**config.mk**
```make
export PLATFORM = asap7
export DESIGN_NAME = uart_reg_responder_flat
export DESIGN_NICKNAME = d
export VERILOG_FILES = /design/src/rtl/uart_pkg.sv /design/src/rtl/uart_reg_responder_if.sv /design/src/rtl/uart_reg_file.sv /design/src/rtl/uart_reg_responder.sv /design/src/flat_wrapper.sv
export SDC_FILE = /design/constraint.sdc
export NUM_CORES = 1
export LEC_CHECK = 0
export BUFFER_PORTS_ARGS = -buffer_cell BUFx3_ASAP7_75t_R
export CAP_MARGIN = 5
export CORE_MARGIN = 3
export CORE_UTILIZATION = 35
export CORNER = BC
export CTS_BUF_LIST = BUFx16f_ASAP7_75t_R
export CTS_CLUSTER_SIZE = 25
export DETAILED_ROUTE_END_ITERATION = 8
export PLACE_DENSITY_LB_ADDON = 0.12
export SLEW_MARGIN = 0
export SYNTH_ARGS = -nofsm -noshare
export SYNTH_HDL_FRONTEND = slang
export SYNTH_SLANG_ARGS = --single-unit
```
**constraint.sdc**
```tcl
# times in ps, capacitances in fF
create_clock -name clk -period 345 [get_ports clk]
set_clock_uncertainty 20 [all_clocks]
set_input_delay 103.5 -clock clk [delete_from_list [all_inputs] [get_ports clk]]
set_output_delay 103.5 -clock clk [all_outputs]
set_load 1 [all_outputs]
```
**src/rtl/uart_pkg.sv**
```systemverilog
// Shared constants, status codes and FSM state type for the UART register responder.
package uart_pkg;

  localparam logic [7:0] SYNC_REQ = 8'hA5;
  localparam logic [7:0] SYNC_RSP = 8'h5A;
  localparam logic [7:0] CMD_RD   = 8'h01;
  localparam logic [7:0] CMD_WR   = 8'h02;

  localparam logic [7:0] ST_OK    = 8'h00;
  localparam logic [7:0] ST_CSUM  = 8'h01;
  localparam logic [7:0] ST_CMD   = 8'h02;
  localparam logic [7:0] ST_ADDR  = 8'h03;

  typedef enum logic [3:0] {
    S_IDLE,
    S_CMD,
    S_ADDR,
    S_DATA,
    S_CSUM,
    S_EXEC,
    S_TX_WAIT,
    S_TX_PULSE,
    S_TX_GAP,
    S_TX_DRAIN
  } state_t;

  function automatic logic [7:0] rsp_byte(input logic [1:0] idx,
                                          input logic [7:0] status,
                                          input logic [7:0] rdata);
    case (idx)
      2'd0:    rsp_byte = SYNC_RSP;
      2'd1:    rsp_byte = status;
      2'd2:    rsp_byte = rdata;
      default: rsp_byte = status ^ rdata;
    endcase
  endfunction

endpackage

```
**src/rtl/uart_reg_responder_if.sv**
```systemverilog
// Byte-level handshake bundle between the UART and the register responder.
interface uart_reg_responder_if;
  logic       rx_valid;
  logic [7:0] rx_data;
  logic       rx_read;
  logic       tx_busy;
  logic       tx_write;
  logic [7:0] tx_data;
  logic [7:0] ctrl_out;
  logic       frame_err;

  modport master (
    output rx_valid, rx_data, tx_busy,
    input  rx_read, tx_write, tx_data, ctrl_out, frame_err
  );

  modport slave (
    input  rx_valid, rx_data, tx_busy,
    output rx_read, tx_write, tx_data, ctrl_out, frame_err
  );
endinterface

```
**src/rtl/uart_reg_file.sv**
```systemverilog
// REG_DEPTH x 8 register file: synchronous write, asynchronous read, register 0 tapped out.
module uart_reg_file #(
  parameter int REG_DEPTH = 16,
  parameter int AW        = (REG_DEPTH > 1) ? $clog2(REG_DEPTH) : 1
) (
  input  logic          clk,
  input  logic          reset,
  input  logic          i_we,
  input  logic [AW-1:0] i_waddr,
  input  logic [7:0]    i_wdata,
  input  logic [AW-1:0] i_raddr,
  output logic [7:0]    o_rdata,
  output logic [7:0]    o_reg0
);

  logic [7:0] r_mem [REG_DEPTH];

  always_ff @(posedge clk) begin
    if (reset) begin
      for (int i = 0; i < REG_DEPTH; i++) r_mem[i] <= 8'h00;
    end else if (i_we) begin
      r_mem[i_waddr] <= i_wdata;
    end
  end

  assign o_rdata = r_mem[i_raddr];
  assign o_reg0  = r_mem[0];

endmodule

```
**src/rtl/uart_reg_responder.sv**
```systemverilog
// Parses A5-framed read/write commands from the UART and answers with a 4-byte 5A frame.
//   state      | meaning
//   S_IDLE     | hunt for 0xA5, discard anything else
//   S_CMD      | capture command byte
//   S_ADDR     | capture address byte
//   S_DATA     | capture write data (write command only)
//   S_CSUM     | capture checksum byte
//   S_EXEC     | one cycle: status, register access, latch response
//   S_TX_WAIT  | wait for transmitter idle
//   S_TX_PULSE | tx_write pulse for byte r_idx
//   S_TX_GAP   | let tx_busy rise
//   S_TX_DRAIN | wait for byte to finish, then next byte or idle
module uart_reg_responder
  import uart_pkg::*;
#(
  parameter int REG_DEPTH      = 16,
  parameter int TIMEOUT_CYCLES = 100000
) (
  input logic                 clk,
  input logic                 reset,
  uart_reg_responder_if.slave bus
);

  localparam int AW = (REG_DEPTH > 1) ? $clog2(REG_DEPTH) : 1;
  localparam int TW = $clog2(TIMEOUT_CYCLES + 1);

  state_t        r_state, w_next;
  logic          r_rx_read;
  logic [7:0]    r_cmd, r_addr, r_data, r_csum;
  logic [7:0]    r_status, r_rdata;
  logic [1:0]    r_idx;
  logic [TW-1:0] r_to_cnt;

  logic       w_frame, w_timeout, w_take, w_we, w_addr_bad;
  logic [7:0] w_sum, w_status, w_exec_rdata, w_reg_rdata;
  logic       w_tx_write, w_frame_err;
  logic [7:0] w_tx_data;

  assign w_frame   = (r_state == S_CMD) || (r_state == S_ADDR) ||
                     (r_state == S_DATA) || (r_state == S_CSUM);
  assign w_timeout = w_frame && (r_to_cnt == TW'(TIMEOUT_CYCLES));
  // A byte is never captured in the cycle rx_read is already high.
  assign w_take    = ((r_state == S_IDLE) || w_frame) && bus.rx_valid &&
                     !r_rx_read && !w_timeout;

  assign w_sum      = r_cmd ^ r_addr ^ ((r_cmd == CMD_WR) ? r_data : 8'h00);
  assign w_addr_bad = ({1'b0, r_addr} >= 9'(REG_DEPTH));
  assign w_status   = (w_sum != r_csum)                       ? ST_CSUM :
                      ((r_cmd != CMD_RD) && (r_cmd != CMD_WR)) ? ST_CMD  :
                      w_addr_bad                               ? ST_ADDR : ST_OK;
  assign w_we         = (r_state == S_EXEC) && (w_status == ST_OK) && (r_cmd == CMD_WR);
  assign w_exec_rdata = (w_status != ST_OK) ? 8'h00 :
                        (r_cmd == CMD_WR)   ? r_data : w_reg_rdata;

  uart_reg_file #(.REG_DEPTH(REG_DEPTH), .AW(AW)) u_regs (
    .clk     (clk),
    .reset   (reset),
    .i_we    (w_we),
    .i_waddr (r_addr[AW-1:0]),
    .i_wdata (r_data),
    .i_raddr (r_addr[AW-1:0]),
    .o_rdata (w_reg_rdata),
    .o_reg0  (bus.ctrl_out)
  );

  always_ff @(posedge clk) begin
    if (reset) begin
      r_state   <= S_IDLE;
      r_rx_read <= 1'b0;
    end else begin
      r_state   <= w_next;
      r_rx_read <= w_take;
    end
  end

  always_comb begin
    w_next = r_state;
    case (r_state)
      S_IDLE:     if (w_take && bus.rx_data == SYNC_REQ) w_next = S_CMD;
      S_CMD:      if (w_take) w_next = S_ADDR;
      S_ADDR:     if (w_take) w_next = (r_cmd == CMD_WR) ? S_DATA : S_CSUM;
      S_DATA:     if (w_take) w_next = S_CSUM;
      S_CSUM:     if (w_take) w_next = S_EXEC;
      S_EXEC:     w_next = S_TX_WAIT;
      S_TX_WAIT:  if (!bus.tx_busy) w_next = S_TX_PULSE;
      S_TX_PULSE: w_next = S_TX_GAP;
      S_TX_GAP:   w_next = S_TX_DRAIN;
      S_TX_DRAIN: if (!bus.tx_busy) w_next = (r_idx == 2'd3) ? S_IDLE : S_TX_WAIT;
      default:    w_next = S_IDLE;
    endcase
    if (w_timeout) w_next = S_IDLE;
  end

  // Outputs are gated by reset so an abort takes effect in the reset cycle itself.
  always_comb begin
    w_tx_write  = (r_state == S_TX_PULSE) && !reset;
    w_tx_data   = w_tx_write ? rsp_byte(r_idx, r_status, r_rdata) : 8'h00;
    w_frame_err = !reset && (w_timeout ||
                  ((r_state == S_EXEC) && (w_status != ST_OK)));
  end

  assign bus.rx_read   = r_rx_read;
  assign bus.tx_write  = w_tx_write;
  assign bus.tx_data   = w_tx_data;
  assign bus.frame_err = w_frame_err;

  always_ff @(posedge clk) begin
    if (reset) begin
      r_cmd    <= 8'h00;
      r_addr   <= 8'h00;
      r_data   <= 8'h00;
      r_csum   <= 8'h00;
      r_status <= 8'h00;
      r_rdata  <= 8'h00;
      r_idx    <= 2'd0;
      r_to_cnt <= '0;
    end else begin
      if (w_take) begin
        case (r_state)
          S_CMD:   r_cmd  <= bus.rx_data;
          S_ADDR:  r_addr <= bus.rx_data;
          S_DATA:  r_data <= bus.rx_data;
          S_CSUM:  r_csum <= bus.rx_data;
          default: ;
        endcase
      end
      if (!w_frame || w_take) r_to_cnt <= '0;
      else                    r_to_cnt <= r_to_cnt + TW'(1);
      if (r_state == S_EXEC) begin
        r_status <= w_status;
        r_rdata  <= w_exec_rdata;
        r_idx    <= 2'd0;
      end else if (r_state == S_TX_DRAIN && !bus.tx_busy && r_idx != 2'd3) begin
        r_idx <= r_idx + 2'd1;
      end
    end
  end

endmodule

```
**src/flat_wrapper.sv**
```systemverilog
// flat-port wrapper written by rule: the top's interface ports become plain ports
module uart_reg_responder_flat import uart_pkg::*;
#(
  parameter int REG_DEPTH      = 16,
  parameter int TIMEOUT_CYCLES = 100000
)
  (clk, reset, bus_rx_valid, bus_rx_data, bus_tx_busy, bus_rx_read, bus_tx_write, bus_tx_data, bus_ctrl_out, bus_frame_err);
  uart_reg_responder_if bus_i ();
  input logic clk;
  input logic reset;
  input wire logic [$bits(bus_i.rx_valid)-1:0] bus_rx_valid;
  input wire logic [$bits(bus_i.rx_data)-1:0] bus_rx_data;
  input wire logic [$bits(bus_i.tx_busy)-1:0] bus_tx_busy;
  output wire logic [$bits(bus_i.rx_read)-1:0] bus_rx_read;
  output wire logic [$bits(bus_i.tx_write)-1:0] bus_tx_write;
  output wire logic [$bits(bus_i.tx_data)-1:0] bus_tx_data;
  output wire logic [$bits(bus_i.ctrl_out)-1:0] bus_ctrl_out;
  output wire logic [$bits(bus_i.frame_err)-1:0] bus_frame_err;
  assign bus_i.rx_valid = bus_rx_valid;
  assign bus_i.rx_data = bus_rx_data;
  assign bus_i.tx_busy = bus_tx_busy;
  assign bus_rx_read = bus_i.rx_read;
  assign bus_tx_write = bus_i.tx_write;
  assign bus_tx_data = bus_i.tx_data;
  assign bus_ctrl_out = bus_i.ctrl_out;
  assign bus_frame_err = bus_i.frame_err;
  uart_reg_responder #(.REG_DEPTH(REG_DEPTH), .TIMEOUT_CYCLES(TIMEOUT_CYCLES)) u_core (.clk(clk), .reset(reset), .bus(bus_i));
endmodule
```
**asap7_excerpts/config.mk**
```make
# From asap7/config.mk (excerpt)
# A value set with ?= is a default, which the design's own settings replace.
export DONT_USE_CELLS          = *x1p*_ASAP7* *xp*_ASAP7*
export DONT_USE_CELLS          += SDF* ICG*
export MIN_ROUTING_LAYER       ?= M2
export MIN_CLK_ROUTING_LAYER   ?= M4
export MAX_ROUTING_LAYER       ?= M7
```
**asap7_excerpts/tech.lef**
```lef
# From asap7/lef/asap7_tech_1x_201209.lef (excerpt)
LAYER M1
  TYPE ROUTING ;
  DIRECTION VERTICAL ;
  PITCH 0.036 ;
  WIDTH 0.018 ;
END M1
LAYER M2
  TYPE ROUTING ;
  DIRECTION HORIZONTAL ;
  WIDTH 0.018 ;
  PITCH 0.045 0.036 ;
END M2
LAYER M3
  TYPE ROUTING ;
  DIRECTION VERTICAL ;
  PITCH 0.036 ;
  WIDTH 0.018 ;
END M3
LAYER M4
  TYPE ROUTING ;
  DIRECTION HORIZONTAL ;
  PITCH 0.048 ;
  WIDTH 0.024 ;
END M4
LAYER M5
  TYPE ROUTING ;
  DIRECTION VERTICAL ;
  PITCH 0.048 ;
  WIDTH 0.024 ;
END M5
LAYER M6
  TYPE ROUTING ;
  DIRECTION HORIZONTAL ;
  PITCH 0.064 ;
  WIDTH 0.032 ;
END M6
LAYER M7
  TYPE ROUTING ;
  DIRECTION VERTICAL ;
  PITCH 0.064 ;
  WIDTH 0.032 ;
  TYPE ROUTING ;
  DIRECTION VERTICAL ;
END M7
# From asap7/lef/asap7sc7p5t_28_R_1x_220121a.lef (excerpt)
SITE asap7sc7p5t
  CLASS CORE ;
  SIZE 0.054 BY 0.270 ;
END asap7sc7p5t
```
**asap7_excerpts/setRC.tcl**
```tcl
# From asap7/setRC.tcl (excerpt)
# kohm/um and fF/um, for estimates until the routed wires are extracted.
set_layer_rc -layer M2 -resistance 4.62311E-02 -capacitance 1.84542E-01
set_layer_rc -layer M3 -resistance 3.63251E-02 -capacitance 1.53955E-01
set_layer_rc -layer M4 -resistance 2.03083E-02 -capacitance 1.89434E-01
set_layer_rc -layer M5 -resistance 1.93005E-02 -capacitance 1.71593E-01
set_layer_rc -layer M6 -resistance 1.18619E-02 -capacitance 1.76146E-01
set_layer_rc -layer M7 -resistance 1.25311E-02 -capacitance 1.47030E-01
set_wire_rc -signal -resistance 3.23151E-02 -capacitance 1.73323E-01
set_wire_rc -clock -resistance 5.13971E-02 -capacitance 1.44549E-01
```
**asap7_excerpts/cells.lib**
```liberty
/* Parts of the Liberty data used for synthesis and timing (excerpt, values as in the source).
   Cells: for some kinds of gate, the type with the most total area after synthesis of the first
   run. Some cells of the worst setup path after synthesis of the first run are included. Delay
   tables are given for some arcs of that path. The other tables are samples, cut to their first
   index points. Units and nominal conditions, the same in each file, are given once. Other cells,
   attributes and tables are omitted. */
/* asap7/lib/NLDM/asap7sc7p5t_AO_RVT_FF_nldm_211120.lib.gz */
library (asap7sc7p5t_AO_RVT_FF_nldm_211120) {
  delay_model : table_lookup;
  capacitive_load_unit (1,ff);
  leakage_power_unit : "1pW";
  time_unit : "1ps";
  voltage_unit : "1V";
  input_threshold_pct_fall : 50;
  input_threshold_pct_rise : 50;
  nom_temperature : 0;
  nom_voltage : 0.77;
  output_threshold_pct_fall : 50;
  output_threshold_pct_rise : 50;
  slew_lower_threshold_pct_fall : 10;
  slew_lower_threshold_pct_rise : 10;
  slew_upper_threshold_pct_fall : 90;
  slew_upper_threshold_pct_rise : 90;
  operating_conditions (PVT_0P77V_0C) {
    process : 1;
    temperature : 0;
    voltage : 0.77;
  }
  lu_table_template (delay_template_7x7_x1) {
    variable_1 : input_net_transition;
    variable_2 : total_output_net_capacitance;
  }
  cell (AO21x1_ASAP7_75t_R) {
    area : 0.08748;
    pin (Y) {
      direction : output;
      function : "(A1 * A2) + (B)";
      timing () {
        related_pin : "A2";
        timing_sense : positive_unate;
        timing_type : combinational;
        cell_fall (delay_template_7x7_x1) {
          index_1 ("5, 10, 20, 40, 80, 160, 320");
          index_2 ("0.72, 1.44, 2.88, 5.76, 11.52, 23.04, 46.08");
          values ( \
            "13.5205, 15.6911, 19.4653, 26.3651, 39.7711, 66.3741, 119.53", \
            "14.8948, 17.0571, 20.8193, 27.7271, 41.1169, 67.7302, 120.902", \
            "17.4909, 19.6835, 23.4778, 30.3877, 43.7983, 70.4115, 123.585", \
            "21.1703, 23.4258, 27.2584, 34.3194, 47.8001, 74.4034, 127.569", \
            "26.5069, 28.8672, 32.8303, 39.9146, 53.4545, 80.2446, 133.423", \
            "34.1768, 36.7735, 40.9373, 48.097, 61.5962, 88.3598, 141.811", \
            "45.7735, 48.6897, 53.2838, 60.7222, 74.4077, 100.927, 154.238" \
          );
        }
      }
    }
    pin (A1) {
      direction : input;
      capacitance : 0.620008;
    }
    pin (A2) {
      direction : input;
      capacitance : 0.634173;
    }
    pin (B) {
      direction : input;
      capacitance : 0.634463;
    }
  }
}
/* asap7/lib/NLDM/asap7sc7p5t_INVBUF_RVT_FF_nldm_220122.lib.gz */
library (asap7sc7p5t_INVBUF_RVT_FF_nldm_211120) {
  lu_table_template (delay_template_7x7_x1) {
    variable_1 : input_net_transition;
    variable_2 : total_output_net_capacitance;
  }
  cell (BUFx12f_ASAP7_75t_R) {
    area : 0.26244;
    pin (Y) {
      direction : output;
      function : "A";
      timing () {
        related_pin : "A";
        timing_sense : positive_unate;
        timing_type : combinational;
        cell_fall (delay_template_7x7_x1) {
          index_1 ("5, 10, 20, 40, 80, 160, 320");
          index_2 ("5.76, 11.52, 23.04, 46.08, 92.16, 184.32, 368.64");
          values ( \
            "12.252, 13.9989, 16.9135, 22.1278, 31.9075, 51.2091, 89.6831", \
            "13.8548, 15.603, 18.5397, 23.7199, 33.5404, 52.8436, 91.3182", \
            "16.8647, 18.6264, 21.5805, 26.7748, 36.5894, 55.8234, 94.3049", \
            "21.2243, 23.0763, 26.1282, 31.413, 41.3017, 60.529, 99.0054", \
            "27.3667, 29.3252, 32.5475, 37.9913, 47.9343, 67.343, 105.668", \
            "35.987, 38.1467, 41.6004, 47.2449, 57.2506, 76.5994, 115.15", \
            "48.4865, 50.9096, 54.6943, 60.816, 71.0482, 90.4158, 128.824" \
          );
        }
      }
    }
    pin (A) {
      direction : input;
      capacitance : 2.60175;
    }
  }
}
/* asap7/lib/NLDM/asap7sc7p5t_OA_RVT_FF_nldm_211120.lib.gz */
library (asap7sc7p5t_OA_RVT_FF_nldm_211120) {
  cell (OAI21x1_ASAP7_75t_R) {
    area : 0.11664;
    leakage_power () {
      value : 91.5746;
    }
    pin (Y) {
      direction : output;
      function : "(!A1 * !A2) + (!B)";
    }
    pin (A1) {
      direction : input;
      capacitance : 1.23921;
    }
    pin (A2) {
      direction : input;
      capacitance : 1.07892;
    }
    pin (B) {
      direction : input;
      capacitance : 1.37889;
    }
  }
}
/* asap7/lib/NLDM/asap7sc7p5t_SIMPLE_RVT_FF_nldm_211120.lib.gz */
library (asap7sc7p5t_SIMPLE_RVT_FF_nldm_250407) {
  lu_table_template (delay_template_7x7) {
    variable_1 : input_net_transition;
    variable_2 : total_output_net_capacitance;
  }
  cell (NAND2x1_ASAP7_75t_R) {
    area : 0.08748;
    cell_leakage_power : 73.0228;
    leakage_power () {
      value : 73.0228;
    }
    pin (Y) {
      direction : output;
      function : "(!A) + (!B)";
    }
    pin (A) {
      direction : input;
      capacitance : 1.07898;
    }
    pin (B) {
      direction : input;
      capacitance : 1.08055;
    }
  }
  cell (OR5x1_ASAP7_75t_R) {
    area : 0.11664;
    cell_leakage_power : 60.5018;
    leakage_power () {
      value : 60.5018;
    }
    pin (Y) {
      direction : output;
      function : "(A) + (B) + (C) + (D) + (E)";
    }
    pin (A) {
      direction : input;
      capacitance : 0.56734;
    }
    pin (B) {
      direction : input;
      capacitance : 0.522478;
    }
    pin (C) {
      direction : input;
      capacitance : 0.520474;
    }
    pin (D) {
      direction : input;
      capacitance : 0.52088;
    }
    pin (E) {
      direction : input;
      capacitance : 0.561649;
    }
  }
  cell (XOR2x2_ASAP7_75t_R) {
    area : 0.16038;
    pin (Y) {
      direction : output;
      function : "(A * !B) + (!A * B)";
      timing () {
        related_pin : "A";
        timing_sense : non_unate;
        timing_type : combinational;
        cell_rise (delay_template_7x7) {
          index_1 ("5, 10, 20, 40, 80, 160, 320");
          index_2 ("1.44, 2.88, 5.76, 11.52, 23.04, 46.08, 92.16");
          values ( \
            "23.4709, 26.0977, 30.5693, 38.6187, 54.0005, 84.4399, 145.205", \
            "24.9618, 27.5928, 32.0635, 40.1134, 55.4939, 85.9426, 146.701", \
            "27.5547, 30.1879, 34.6614, 42.7134, 58.1006, 88.5449, 149.304", \
            "31.3886, 34.001, 38.463, 46.5056, 61.9142, 92.3565, 153.093", \
            "37.0121, 39.6316, 44.0942, 52.1406, 67.5065, 97.9539, 158.701", \
            "45.4209, 48.0438, 52.5235, 60.5976, 75.9754, 106.402, 167.142", \
            "58.165, 60.816, 65.3113, 73.4073, 88.825, 119.302, 180.009" \
          );
        }
      }
    }
    pin (A) {
      direction : input;
      capacitance : 0.995826;
    }
    pin (B) {
      direction : input;
      capacitance : 1.08174;
    }
  }
}
/* asap7/lib/NLDM/asap7sc7p5t_SEQ_RVT_FF_nldm_220123.lib */
library (asap7sc7p5t_SEQ_RVT_FF_nldm_220123) {
  power_lut_template (passive_power_template_7x1) {
    variable_1 : input_transition_time;
  }
  cell (DFFHQNx1_ASAP7_75t_R) {
    area : 0.2916;
    leakage_power () {
      value : 150.698;
    }
    pin (QN) {
      direction : output;
      function : "IQN";
    }
    pin (CLK) {
      direction : input;
      capacitance : 0.52201;
      internal_power () {
        when : "(!D * !QN)";
        fall_power (passive_power_template_7x1) {
          index_1 ("5, 10");
          values ( \
            "0.729938, 0.724046" \
          );
        }
      }
    }
    pin (D) {
      direction : input;
      capacitance : 0.62135;
    }
    ff (IQN,IQNN) {
      clocked_on : "CLK";
      next_state : "!D";
    }
  }
}
```
* Word-level counts from Yosys, hierarchy flattened
Memories as Yosys holds them, arrays and structs flattened. A register that Yosys moved wholly into a read port is not among the register bits.
Index checks and enable logic that the tools add are counted.
** Word-level totals
- Flip-flop bits (word level) :: 72
- Bits in writable memories :: 128
- Memories :: 1
** Cells by class
- $add $sub $neg :: 2
- Magnitude comparators :: 1
- Equal/unequal tests :: 26
- Multiplexer cells :: 28
- Bitwise operators :: 3
- Reductions and logical operators :: 37
** Memory list
- u_core.u_regs.r_mem :: words 16, bits a word 8, rd ports 2, clocked after memory_dff 1, wr ports 16, RTL line uart_reg_file.sv:16 : logic [7:0] r_mem [REG_DEPTH];
** Operators by type and width (number)
- 2-to-1 mux 8 bit :: 7
- 2-to-1 mux 4 bit :: 10
- one-hot mux 4 bit (10 select lines) :: 1
- one-hot mux 8 bit (3 select lines) :: 1
- XOR 8 bit :: 3
- adder 17 x 1 -> 17 bit (second input constant) :: 1
- == test 17 bit (second input constant) :: 1
- == test 4 x 3 -> 1 bit (second input constant) :: 4
- logical AND 1 bit :: 13
- == test 4 x 2 -> 1 bit (second input constant) :: 2
- == test 4 bit (second input constant) :: 2
- == test 8 x 2 -> 1 bit (second input constant) :: 1
- == test 8 bit (second input constant) :: 1
- >= comparator 8 x 5 -> 1 bit (second input constant) :: 1
- logical NOT 8 bit :: 1
- inequality test 2 x 1 -> 1 bit (second input constant) :: 4
- inequality test 2 bit (second input constant) :: 4
- inequality test 8 x 1 -> 1 bit (second input constant) :: 1
- inequality test 8 x 2 -> 1 bit (second input constant) :: 1
- inequality test 8 bit :: 1
- AND reduction 2 bit :: 4
- nonzero test 8 bit :: 1
- OR reduction 8 bit :: 1
- AND reduction 7 bit :: 1
- other kinds (12) :: 30

* Longest topological paths before layout
Gate-level depths: netlist of the first run.
- Depth in word-level cells :: 13
- Mapped depth :: 11
- Mapped depth without buffers :: 8

* Hierarchy
From an unflattened synthesis of the first run, not the netlist that was laid out.
** Second synthesis, totals
- Cells, all modules :: 1203
- Area, all modules :: 151.953 um^2
** By module, submodules not included
- uart_reg_file :: times used 1, cells an instance 761, area an instance 97.453 um^2
- uart_reg_responder :: times used 1, cells an instance 442, area an instance 54.500 um^2

* Worst setup path before layout of the first run
OpenSTA, ideal clock, no wires.
- Path type :: register to output
- Start :: register u_core.r_addr[5]
- End :: output bus_frame_err
- Arrival :: 253.7 ps
- Setup slack :: -32.2 ps
- Cell stages (with the launch flop) :: 10
- Cells stage by stage :: DFFHQNx1 > XOR2x2 > XNOR2x2 > XNOR2x2 > OR4x1 > AO33x2 > OR3x2 > BUFx12f > BUFx6f > AO21x1
** On the way
- Cells in the longest elaborated chain, start to end :: 8
- Elaborated cells on any way between the ends :: 11
- Classes of those cells :: 1 x order compare; 1 x eq/ne; 3 x mux; 2 x bitwise; 4 x reduce/logical
** RTL lines
- from (decl) :: RTL line uart_reg_responder.sv:29 : logic [7:0] r_cmd, r_addr, r_data, r_csum;
- from (signal assigned) :: RTL line uart_reg_responder.sv:121 : S_ADDR: r_addr <= bus.rx_data;
- >= comparator 8 x 5 -> 1 bit or XOR 8 bit (tied branches) :: RTL line uart_reg_responder.sv:47, uart_reg_responder.sv:46
- 2-to-1 mux 2 bit or XOR 8 bit (tied branches) :: RTL line uart_reg_responder.sv:50, uart_reg_responder.sv:46
- 2-to-1 mux 8 bit or inequality test 8 bit (tied branches) :: RTL line uart_reg_responder.sv:49, uart_reg_responder.sv:48
- 2-to-1 mux 8 bit (*) :: RTL line uart_reg_responder.sv:48 : assign w_status = (w_sum != r_csum) ? ST_CSUM :
- nonzero test 8 bit (*) :: RTL line uart_reg_responder.sv:99 : ((r_state == S_EXEC) && (w_status != ST_OK)));
- logical AND 1 bit (*) :: RTL line uart_reg_responder.sv:99
- logical OR 1 bit (*) :: RTL line uart_reg_responder.sv:98 : w_frame_err = !reset && (w_timeout ||
- logical AND 1 bit (*) :: RTL line uart_reg_responder.sv:98
- to (decl) :: RTL line flat_wrapper.sv:18 : output wire logic [$bits(bus_i.frame_err)-1:0] bus_frame_err;
Mark *: on every way between the ends. The rest lies on a longest branch, timed or not.

* Worst setup path after layout of the first run
Same ends and word-level chain as after synthesis.

* Cells and area after synthesis of the first run, for the excerpt's cell types
** Instances and area
- DFFHQNx1 :: number 198, area of all instances 57.737 um^2
- OAI21x1 :: number 126, area of all instances 14.697 um^2
- OR5x1 :: number 121, area of all instances 14.113 um^2
- NAND2x1 :: number 112, area of all instances 9.798 um^2
- AO21x1 :: number 41, area of all instances 3.587 um^2
- XOR2x2 :: number 7, area of all instances 1.123 um^2
- BUFx12f :: number 1, area of all instances 0.262 um^2
- types not in the excerpt (27) :: number 723, area of all instances 63.992 um^2
- all cells :: number 1329, area of all instances 165.308 um^2

* Cell delays on the worst setup path before layout of the first run
OpenSTA, ideal clock, no wires.
** Start of the path
- Path type :: register to output
- Launch clock arrival :: 0.0 ps
** Arc by arc
- DFFHQNx1 :: pins CLK->QN, edges rise->rise, input slew 0.0 ps, load capacitance 2.61 fF, cell delay 40.0 ps
- XOR2x2 :: pins A->Y, edges rise->rise, input slew 24.3 ps, load capacitance 1.01 fF, cell delay 27.6 ps
- XNOR2x2 :: pins B->Y, edges rise->rise, input slew 7.9 ps, load capacitance 3.37 fF, cell delay 24.1 ps
- XNOR2x2 :: pins B->Y, edges rise->fall, input slew 14.8 ps, load capacitance 0.63 fF, cell delay 25.2 ps
- OR4x1 :: pins D->Y, edges fall->fall, input slew 6.6 ps, load capacitance 0.53 fF, cell delay 25.0 ps
- AO33x2 :: pins B3->Y, edges fall->fall, input slew 9.0 ps, load capacitance 1.75 fF, cell delay 31.5 ps
- OR3x2 :: pins C->Y, edges fall->fall, input slew 12.0 ps, load capacitance 4.90 fF, cell delay 31.9 ps
- BUFx12f :: pins A->Y, edges fall->fall, input slew 18.9 ps, load capacitance 12.26 fF, cell delay 18.5 ps
- BUFx6f :: pins A->Y, edges fall->fall, input slew 10.0 ps, load capacitance 5.34 fF, cell delay 14.7 ps
- AO21x1 :: pins A2->Y, edges fall->fall, input slew 8.0 ps, load capacitance 1.00 fF, cell delay 15.2 ps
** At the end point
- Arrival :: 253.7 ps
- Required time :: 221.5 ps
- Setup slack :: -32.2 ps

==> metrics.md, run 1 <==
| Metric | Value |
|---|---|
| Vias in the first global route | 10,800 |
| Worst slew margin relative to its limit | 20.1% |
| Core Region | 463 um^2 |
| Leakage Power | 128 nW |
| Crit path max fanout | 2 |
| Synth Register Bits | 198 |
| Util after Layout | 38.2% |
| Largest net degree at the start of global routing | 133 |
| N_diodes | 0 |
| Crit Path Category | register to primary output |
| Setup Viol. Count Final | 25 |
| Placed instance area | 169 um^2 |
| Die W | 27.7 um |
| Final WS setup | -64.5 ps |
| Max Cap Violations | 0 |
| Final period util | 119% |
| Crit end category | primary output |
| Mapped Nets | 1,341 |
| Fill cell count | 2,267 |
| Starting Density | 35.7% |
| FF/Latch Area | 57.8 um^2 |
| CTS tree | built |
| Post-synth cell types | 34 |
| Fin. max-slew vios | 0 |
| Chip height | 27.7 um |
| Final hold vios | 0 |
| Unrepaired setup endpoints after global routing | yes |
| Clock latency on the worst-skew pair | 56 ps |
| Asr flop ratio synth | 0% |
| Gpl congestion | 0.560 |
| First-pass GRT wire length | 6.35 mm |
| DP Worst Slack | -7.69 ps |
| CTS Hold Bufs | 0 |
| DP HPWL | 2.73 mm |
| Synth Instances | 1,329 |
| Wire length per cell | 2.89 um |
| DRT iter0 DRCs | 234 |
| Final antenna-violating net count | 0 |
| Via/cell ratio | 8.11 |
| Site Rows | 79 |
| Crit start category | register |
| Sink Count | 198 |
| Peak supply drop | 0.00582 V |
| H-tree levels | 4 |
| Area growth, synth to finish | 7.13% |
| Vias | 12,100 |
| Share of layout cells above drive strength 1 | 33.7% |
| Critical Path AT | 286 ps |
| Residual DRC count | 0 |
| # nets final | 1,329 |
| I/O Buffers | 30 |
| Synth warn | 1 |
| WL final | 4.30 mm |
| Die ar. | 769 um^2 |
| Remaining global-route overflow | 0 |
| Clock Path Buffers | 2 |
| CTS buffer count | 17 |
| Status | finished, violations left |
| Failing checks | negative setup slack |
| Boundary pin count | 31 |
| GRT Util Overall | 6.64% |
| Sequential fraction of the synthesis area | 34.9% |
| Fmax | 2440 MHz |
| Root Buffer | BUFx16f |
| Req. time, crit path | 222 ps |
| Cell Area, Synth | 165 um^2 |
| Final Instance Area | 177 um^2 |
| Setup TNS | -168 ps |
| Pre-Repair DR Iteration Count | 4 |
| Ys flop type | DFFHQNx1 |
| Average size of a mapped cell | 0.124 um^2 |
| HP Class | register to register |
| Pwr Density | 13,800 mW/mm^2 |
| Clk slew on worst S/H paths | 12 ps |
| Min Clock Period, post-route | 409 ps |
| Tightest Pin Transition | 256 ps |
| Area of the multi-input gates | 91.1 um^2 |
[kinds of logic (layout without fill, tap and decap cells)]
| kind of cell | Yosys count | after routing | synth area share (%) |
|---|---|---|---|
| flip-flops | 198 | 198 | 34.9 |
| AO/OA/AOI/OAI | 308 | 308 | 21.1 |
| XOR/XNOR | 27 | 27 | 2.65 |
| AND/OR/NAND/NOR | 537 | 538 | 31.2 |
| buffers and inverters | 259 | 259 | 10.1 |
[critical path, stage by stage (launching register included)]
cell and delay, ps:
DFFHQNx1 41, XOR2x2 28, XNOR2x2 22, XNOR2x2 25
OR4x1 25, AO33x2 31, OR3x2 25, AO21x1 18
BUFx3 15
[sequential cells by signal, indices dropped and copies added (netlist names), named ones only]
signal and count:
u_core.r_rdata 8, u_core.r_idx 2, u_core.r_to_cnt 17, u_core.r_state 4
u_core.r_status 2, u_core.r_addr 8, u_core.r_cmd 8, u_core.bus.rx_read 1
u_core.u_regs.r_mem 128, u_core.r_csum 8, u_core.r_data 8
[layout by cell type, fill, tap and decap left out, types with 2 or more instances in the layout]
cell,instances
DFFHQNx1,196
INVx6,2
NAND2x1,111
XNOR2x1,3
OR2x2,130
OA211x2,104
AO22x1,8
INVx2,5
BUFx16f,20
OAI22x1,4
BUFx12f,2
OA21x2,16
BUFx6f,10
OR3x1,38
XOR2x2,7
OR4x1,10
AND5x1,19
AND3x1,47
INVx5,4
BUFx3,103
OR5x1,121
OAI21x1,126
INVx1,111
XNOR2x2,16
AND2x2,19
NOR2x1,30
AOI21x1,2
AOI211x1,2
AO32x1,3
AND4x1,8
AO21x1,41
[cells in the mapped netlist, types with 9 or more instances]
cell type  instances  area (um^2)
DFFHQNx1         198         57.7
NAND2x1          112         9.80
NOR2x1            30         2.62
XNOR2x2           16         2.57
AND2x2            19         1.66
OR2x2            130         11.4
BUFx3             12         1.05
OR3x1             38         3.32
OA21x2            16         1.63
OA211x2          104         12.1
BUFx2            125         9.11
AND5x1            19         2.22
AND3x1            47         4.11
AO21x1            41         3.59
OR4x1             10         1.02
OAI21x1          126         14.7
INVx1            112         4.90
BUFx6f             9         1.31
OR5x1            121         14.1
[power breakdown]
group	switching, W	leakage, nW	internal, W
clock network	0.000398	7.30	0.000551
logic	0.000327	87.9	0.000245
registers	0.0000184	32.8	0.000909
[final cells by class]
class,count,share of cell area [%]
sequential,198,32.6
multi-input combinational,873,51.4
clock buffer,20,3.62
timing repair buffer,115,6.21
inverter,112,2.78
tap,158,2.60
clock inverter,12,0.708
[path summary, 6_finish.rpt]
path | from | end | slack (ps) | cells after the start
min | u_core.r_status[0] | u_core.r_status[0] | 20 | 1
min reg2reg | u_core.r_status[0] | u_core.r_status[0] | 20 | 1
max reg2reg | u_core.r_addr[5] | u_core.u_regs.r_mem[15][1] | -9 | 10
max | u_core.r_addr[5] | bus_frame_err | -64 | 8
[metrics by stage]
step                hold WS [ps]  power [W]  instances
floorplan                   16.7    0.00146       1329
global placement            19.5    0.00151       1453
detailed placement          19.6    0.00151       1453
CTS                         20.1    0.00245       1486
global route                21.3    0.00251       1488
finish                      20.0    0.00245       1488
[timing repair]
| action | CTS | global route |
|---|---|---|
| endpoints found under the setup margin | 9 | 97 |
| setup buffers | 1 | 1 |
| pin swaps | 1 | 16 |
| gates cloned | 0 | 1 |
| resized for setup | 2 | 6 |
[metal layers]
metal,vias up,routed length [um],global-route usage (%)
M7,-,0,0
M2,6838,1820,15.4
M4,74,245,1.62
M5,0,99,1.88
M1,4694,-,-
M3,464,2140,13.3
M6,0,0,0
No activity file was read; power rests on OpenSTA's default activity.
==> run 2, diff against run 1 <==
--- a/config.mk
+++ b/config.mk
@@ -8,7 +8,7 @@
 export BUFFER_PORTS_ARGS = -buffer_cell BUFx3_ASAP7_75t_R
 export CAP_MARGIN = 5
 export CORE_MARGIN = 3
-export CORE_UTILIZATION = 35
+export CORE_UTILIZATION = 55
 export CORNER = BC
 export CTS_BUF_LIST = BUFx16f_ASAP7_75t_R
 export CTS_CLUSTER_SIZE = 25
==> metrics.md, run 2 (synthesis gave the netlist of run 1 again) <==
| Metric | Value |
|---|---|
| Most common cell after layout, fill and taps aside | DFFHQNx1 |
| HP Class | register to register |
| Share of layout cells above drive strength 1 | 32.5% |
| Crit end category | primary output |
| Area growth, synth to finish | 5.43% |
| N_diodes | 0 |
| Area of the multi-input gates | 91.0 um^2 |
| Power share of the clock group | 38.5% |
| Req. time, crit path | 222 ps |
| Number of flip-flops in the largest register | 128 |
| Vias in the first global route | 10,300 |
| Boundary pin count | 31 |
| NetSw | 0.000728 W |
| WL final | 3.63 mm |
| Most frequent cells in the layout | 197 x DFFHQNx1, 130 x OR2x2, 126 x OAI21x1, 121 x OR5x1, 112 x INVx1 |
| Wire length per cell | 2.53 um |
| Crit start category | register |
| Sink Count | 198 |
| Clock latency on the worst-skew pair | 50 ps |
| Chip height | 23.3 um |
| DP HPWL | 2.34 mm |
| Sequential Power Share | 38.0% |
| Die W | 23.3 um |
| Unrepaired setup endpoints after global routing | yes |
| Setup TNS | -61.1 ps |
| Critical Path AT | 277 ps |
| Gpl congestion | 0.568 |
| FF/Latch Area | 57.8 um^2 |
| Comb power frac | 23.5% |
| Vias | 11,800 |
| Worst slew margin relative to its limit | 4.26% |
| Fmax | 2500 MHz |
| Root Buffer | BUFx16f |
| Fill cell count | 1,592 |
| First-pass GRT wire length | 5.58 mm |
| Largest Register | u_core.u_regs.r_mem |
| DRT iter0 DRCs | 349 |
| Final WS setup | -55.8 ps |
| Largest net degree at the start of global routing | 133 |
| Peak supply drop | 0.00710 V |
| Status | finished, violations left |
| Pint | 0.00171 W |
| Final hold vios | 0 |
| Crit Path Category | register to primary output |
| Clock Path Buffers | 2 |
| Final antenna-violating net count | 0 |
| CTS buffer count | 17 |
| GRT Util Overall | 7.89% |
| Min Clock Period, post-route | 401 ps |
| Routed length on M2 | 1.42 mm |
| Fin cells | 1,434 |
| Crit path max fanout | 2 |
| Tightest Pin Transition | 306 ps |
| Biggest regs | u_core.u_regs.r_mem x128, u_core.r_to_cnt x17 |
| DP Cell Count | 1,400 |
| CTS tree | built |
| Routed M3 length | 1.84 mm |
| Setup Viol. Count Final | 5 |
| Leakage Power | 125 nW |
| Clk slew on worst S/H paths | 14 ps |
| Pre-Repair DR Iteration Count | 4 |
| Fin. max-slew vios | 0 |
| Max Cap Violations | 0 |
| Die ar. | 545 um^2 |
| WL M4 | 312 um |
| Residual DRC count | 0 |
| Placed instance area | 166 um^2 |
| H-tree levels | 4 |
| Core Region | 294 um^2 |
| Pwr Density | 14,000 mW/mm^2 |
| Sw frac | 29.9% |
| CTS Hold Bufs | 0 |
| Site Rows | 63 |
| Final period util | 116% |
| # nets final | 1,307 |
| Starting Density | 56.2% |
| I/O Buffers | 30 |
| Remaining global-route overflow | 0 |
| Final Instance Area | 174 um^2 |
| Failing checks | negative setup slack |
| Via/cell ratio | 8.20 |
==> run 2: cell count changes in the layout (fill, tap and decap cells not counted), sizes merged <==
cell / previous run / this run
BUF: 135 / 114
INV: 123 / 122
CKINVDC: 1 / 2
AND4: 9 / 8
==> run 2: repair_timing <==
item | in CTS | in global routing
pin swaps | 1 | 1
setup buffers | 0 | 0
resized for setup | 1 | 8
cloned | 0 | 2
setup endpoints to repair | 2 | 61
==> run 2: final timing paths <==
kind	startpoint	end	slack, ps	depth (start not counted)
min reg2reg	u_core.r_status[0]	u_core.r_status[0]	19	1
max	u_core.r_csum[5]	bus_frame_err	-56	8
min	u_core.r_status[0]	u_core.r_status[0]	19	1
max reg2reg	u_core.r_csum[5]	u_core.u_regs.r_mem[1][4]	-3	10
==> run 2: area by class of cell <==
cell class | count | area share (%)
clock buffer | 20 | 3.68
clock inverter | 12 | 0.828
inverter | 112 | 2.82
multi-input combinational | 872 | 52.2
sequential | 198 | 33.1
tap | 126 | 2.11
timing repair buffer | 94 | 5.20
==> run 2: stage by stage <==
step / hold slack (ps) / total power [W] / worst slack, ps / util (%)
after floorplan: 16.7 / 0.00146 / -30.8 / -
after detailed placement: 18.5 / 0.00150 / -1.51 / 56.4
after CTS: 18.8 / 0.00242 / -57.9 / 59.1
after global placement: 18.3 / 0.00150 / -1.14 / 56.4
final: 18.6 / 0.00243 / -55.8 / 59.3
after global routing: 20.7 / 0.00248 / -62.7 / 59.3
==> run 2: critical path, stage by stage, from the launching register on <==
cell,delay (ps)
DFFHQNx1,41
XOR2x2,28
XNOR2x2,22
XNOR2x2,25
OR4x1,25
AO33x2,30
OR3x2,26
AO21x1,16
BUFx3,14
==> run 2: routing by layer <==
metal | vias up | track usage (%) | part of all wire [%]
M1 | 4647 | - | -
M2 | 6478 | 18.5 | 39
M3 | 570 | 16.3 | 51
M4 | 55 | 1.83 | 8.6
M5 | 2 | 1.37 | 1.7
M6 | 0 | 0 | 0
M7 | - | 0 | 0
==> run 2: power by group through the flow <==
stage	Combinational (W)	Clock (W)	Sequential, W
4_1_cts	0.000550	0.000939	0.000927
6_report	0.000571	0.000937	0.000926
5_1_grt	0.000592	0.000964	0.000926
3_5_place_dp	0.000548	0	0.000953
2_1_floorplan	0.000502	0	0.000957
3_3_place_gp	0.000547	0	0.000953
==> run 3, diff against run 2 <==
--- a/config.mk
+++ b/config.mk
@@ -17,4 +17,6 @@
 export SLEW_MARGIN = 0
 export SYNTH_ARGS = -nofsm -noshare
 export SYNTH_HDL_FRONTEND = slang
+export SYNTH_HIERARCHICAL = 1
+export SYNTH_MINIMUM_KEEP_SIZE = 0
 export SYNTH_SLANG_ARGS = --single-unit
==> metrics.md, run 3 <==
| Metric | Value |
|---|---|
| Number of flip-flops in the largest register | 128 |
| Crit start category | register |
| Pre-Repair DR Iteration Count | 4 |
| Die ar. | 512 um^2 |
| Boundary pin count | 31 |
| WL final | 3.26 mm |
| # nets final | 1,261 |
| Crit path max fanout | 13 |
| Req. time, crit path | 222 ps |
| Largest net degree at the start of global routing | 46 |
| Clock Path Buffers | 2 |
| Crit end category | primary output |
| Tightest Pin Transition | 158 ps |
| Asr flop ratio synth | 0% |
| Final antenna-violating net count | 0 |
| HP Start | u_core/bus.rx_read |
| Peak supply drop | 0.00833 V |
| Largest Register | u_core/u_regs/r_mem |
| Leakage Power | 126 nW |
| Die W | 22.6 um |
| H-tree levels | 4 |
| Final hold vios | 0 |
| Unrepaired setup endpoints after global routing | yes |
| Site Rows | 60 |
| Residual DRC count | 0 |
| Slowest cell on the critical path | DFFHQNx1 |
| FF-to-FF path depth | 14 |
| Setup Viol. Count Final | 122 |
| Post-synth cell types | 39 |
| Share of the synthesized area in the top cell type | 37.2% |
| Cell Area, Synth | 152 um^2 |
| RR Startpoint | u_core/r_cmd[3] |
| Sink Count | 194 |
| Share of layout cells above drive strength 1 | 35.0% |
| CTS tree | built |
| Worst slew margin relative to its limit | 50.7% |
| Most common cell after layout, fill and taps aside | DFFHQNx1 |
| Hold depth | 1 |
| Max Cap Violations | 0 |
| Synth area leaders | DFFHQNx1 37%, OA211x2 9.0%, NAND2x1 8.5%, AO21x1 5.6%, OA21x2 5.0% |
| Mapped Nets | 1,215 |
| Setup TNS | -1182 ps |
| Remaining global-route overflow | 0 |
| Starting Density | 56.6% |
| Status | finished, violations left |
| Sequential fraction of the synthesis area | 37.2% |
| Gpl congestion | 0.583 |
| Count leader, synth | DFFHQNx1 |
| Vias in the first global route | 9,422 |
| Top cells by count, synth | 194 x DFFHQNx1, 148 x NAND2x1, 117 x OA211x2, 116 x INVx1, 97 x AO21x1 |
| Final period util | 118% |
| Area growth, synth to finish | 10.1% |
| Most frequent cells in the layout | 193 x DFFHQNx1, 142 x NAND2x1, 117 x OA211x2, 116 x INVx1, 97 x AO21x1 |
| Clk slew on worst S/H paths | 14 ps |
| Synth warn | 34 |
| Critical Path AT | 284 ps |
| Core Region | 269 um^2 |
| Chip height | 22.6 um |
| Wire length per cell | 2.36 um |
| CP Launch Point | u_core/r_cmd[4] |
| Min Clock Period, post-route | 407 ps |
| Leading area contributor after synthesis | DFFHQNx1 |
| Fmax | 2450 MHz |
| Crit Path Category | register to primary output |
| Slowest Stage Delay on Critical Path | 41 ps |
| Ys flop type | DFFHQNx1 |
| Root Buffer | BUFx16f |
| First-pass GRT wire length | 5.00 mm |
| Reg-to-reg setup timing slack | -15 ps |
| Synth Instances | 1,203 |
| DP HPWL | 2.10 mm |
| Fin. max-slew vios | 0 |
| Biggest regs | u_core/u_regs/r_mem x128, u_core/r_to_cnt x17 |
| CTS buffer count | 17 |
| DRT iter0 DRCs | 337 |
| HP Class | register to register |
| Final WS setup | -62.4 ps |
| GRT Util Overall | 7.54% |
| I/O Buffers | 30 |
| Total power | 0.00226 W |
| Synth Register Bits | 194 |
| Vias | 10,700 |
| Ordered cell list for the critical path | NAND2x1 > OR5x1 > BUFx6f > OR3x1 > OA21x2 > AO32x1 > OR4x1 > OA211x2 > BUFx3 |
| Pwr Density | 13,500 mW/mm^2 |
| N_diodes | 0 |
| Via/cell ratio | 7.74 |
| Failing checks | negative setup slack |
| Clock latency on the worst-skew pair | 50 ps |
| Average size of a mapped cell | 0.126 um^2 |
run 3: changes by cell type after synthesis, sizes merged, moves of 14 or more:
cell	change
AND3	+24
OR2	-118
OR3	-15
OA33	+16
OR5	-110
BUF	-48
AND5	-14
AO21	+56
OA21	+58
NOR2	+41
NAND2	+36
NOR3	+16
OAI21	-74
run 3: layout make-up:
cell class,instances,area (um^2)
Clock buffer,18,5.77
Clock inverter,14,1.92
Fill cell,1427,101
Inverter,118,5.23
Multi-Input combinational cell,792,81.7
Sequential cell,194,56.6
Tap cell,120,3.50
Timing Repair Buffer,126,12.6
run 3: logic make-up (layout without fill, tap and decap cells):
family / after synthesis / in the layout / share of synthesized area (%)
and+or+nand+nor: 403 / 403 / 25.0
AOI/OAI and AO/OA: 363 / 363 / 25.7
buffers and inverters: 217 / 276 / 9.31
DFF: 194 / 194 / 37.2
xor gates and xnor gates: 26 / 26 / 2.75
run 3: report_power, final:
group | switching, W | internal, W
combinational | 0.000245 | 0.000230
sequential | 0.0000151 | 0.000882
clock | 0.000389 | 0.000503
run 3: metrics by stage:
stage / area (um^2) / util, % / instances / worst slack (ps) / hold WS (ps)
after floorplan: 153 / - / 1203 / -30.1 / 15.4
after global placement: 157 / 58.4 / 1331 / -19.0 / 16.6
after detailed placement: 157 / 58.4 / 1331 / -19.2 / 17.0
after CTS: 167 / 62.1 / 1377 / -70.6 / 17.4
after global routing: 167 / 62.3 / 1382 / -73.4 / 18.2
final: 167 / 62.3 / 1382 / -62.4 / 17.6
run 3: per-layer routing:
metal / routed length [um] / GRT usage (%)
M7: 0 / 0
M6: 0 / 0
M3: 1590 / 15.0
M2: 1310 / 18.0
M4: 309 / 2.08
M5: 41 / 1.36
run 3: worst paths after layout:
| check | endpoint |
|---|---|
| worst min-delay path | u_core/bus.rx_read |
| worst min register to register | u_core/bus.rx_read |
| worst max-delay path | bus_frame_err |
| worst max register to register | u_core/u_regs/r_mem[10][7] |
run 3: critical path, delay by kind of cell, from the launching register on:
kind                   cells  cell delay (ps)
buffers and inverters      2               32
DFF                        1               41
AOI/OAI and AO/OA          3               66
and+or+nand+nor            4               93
run 3: timing repair:
item | in CTS | in global routing
hold buffers | 0 | 0
setup buffers | 4 | 4
resized for setup | 27 | 7
gates cloned | 10 | 1
pin swaps | 33 | 11
endpoints found under the setup margin | 114 | 132
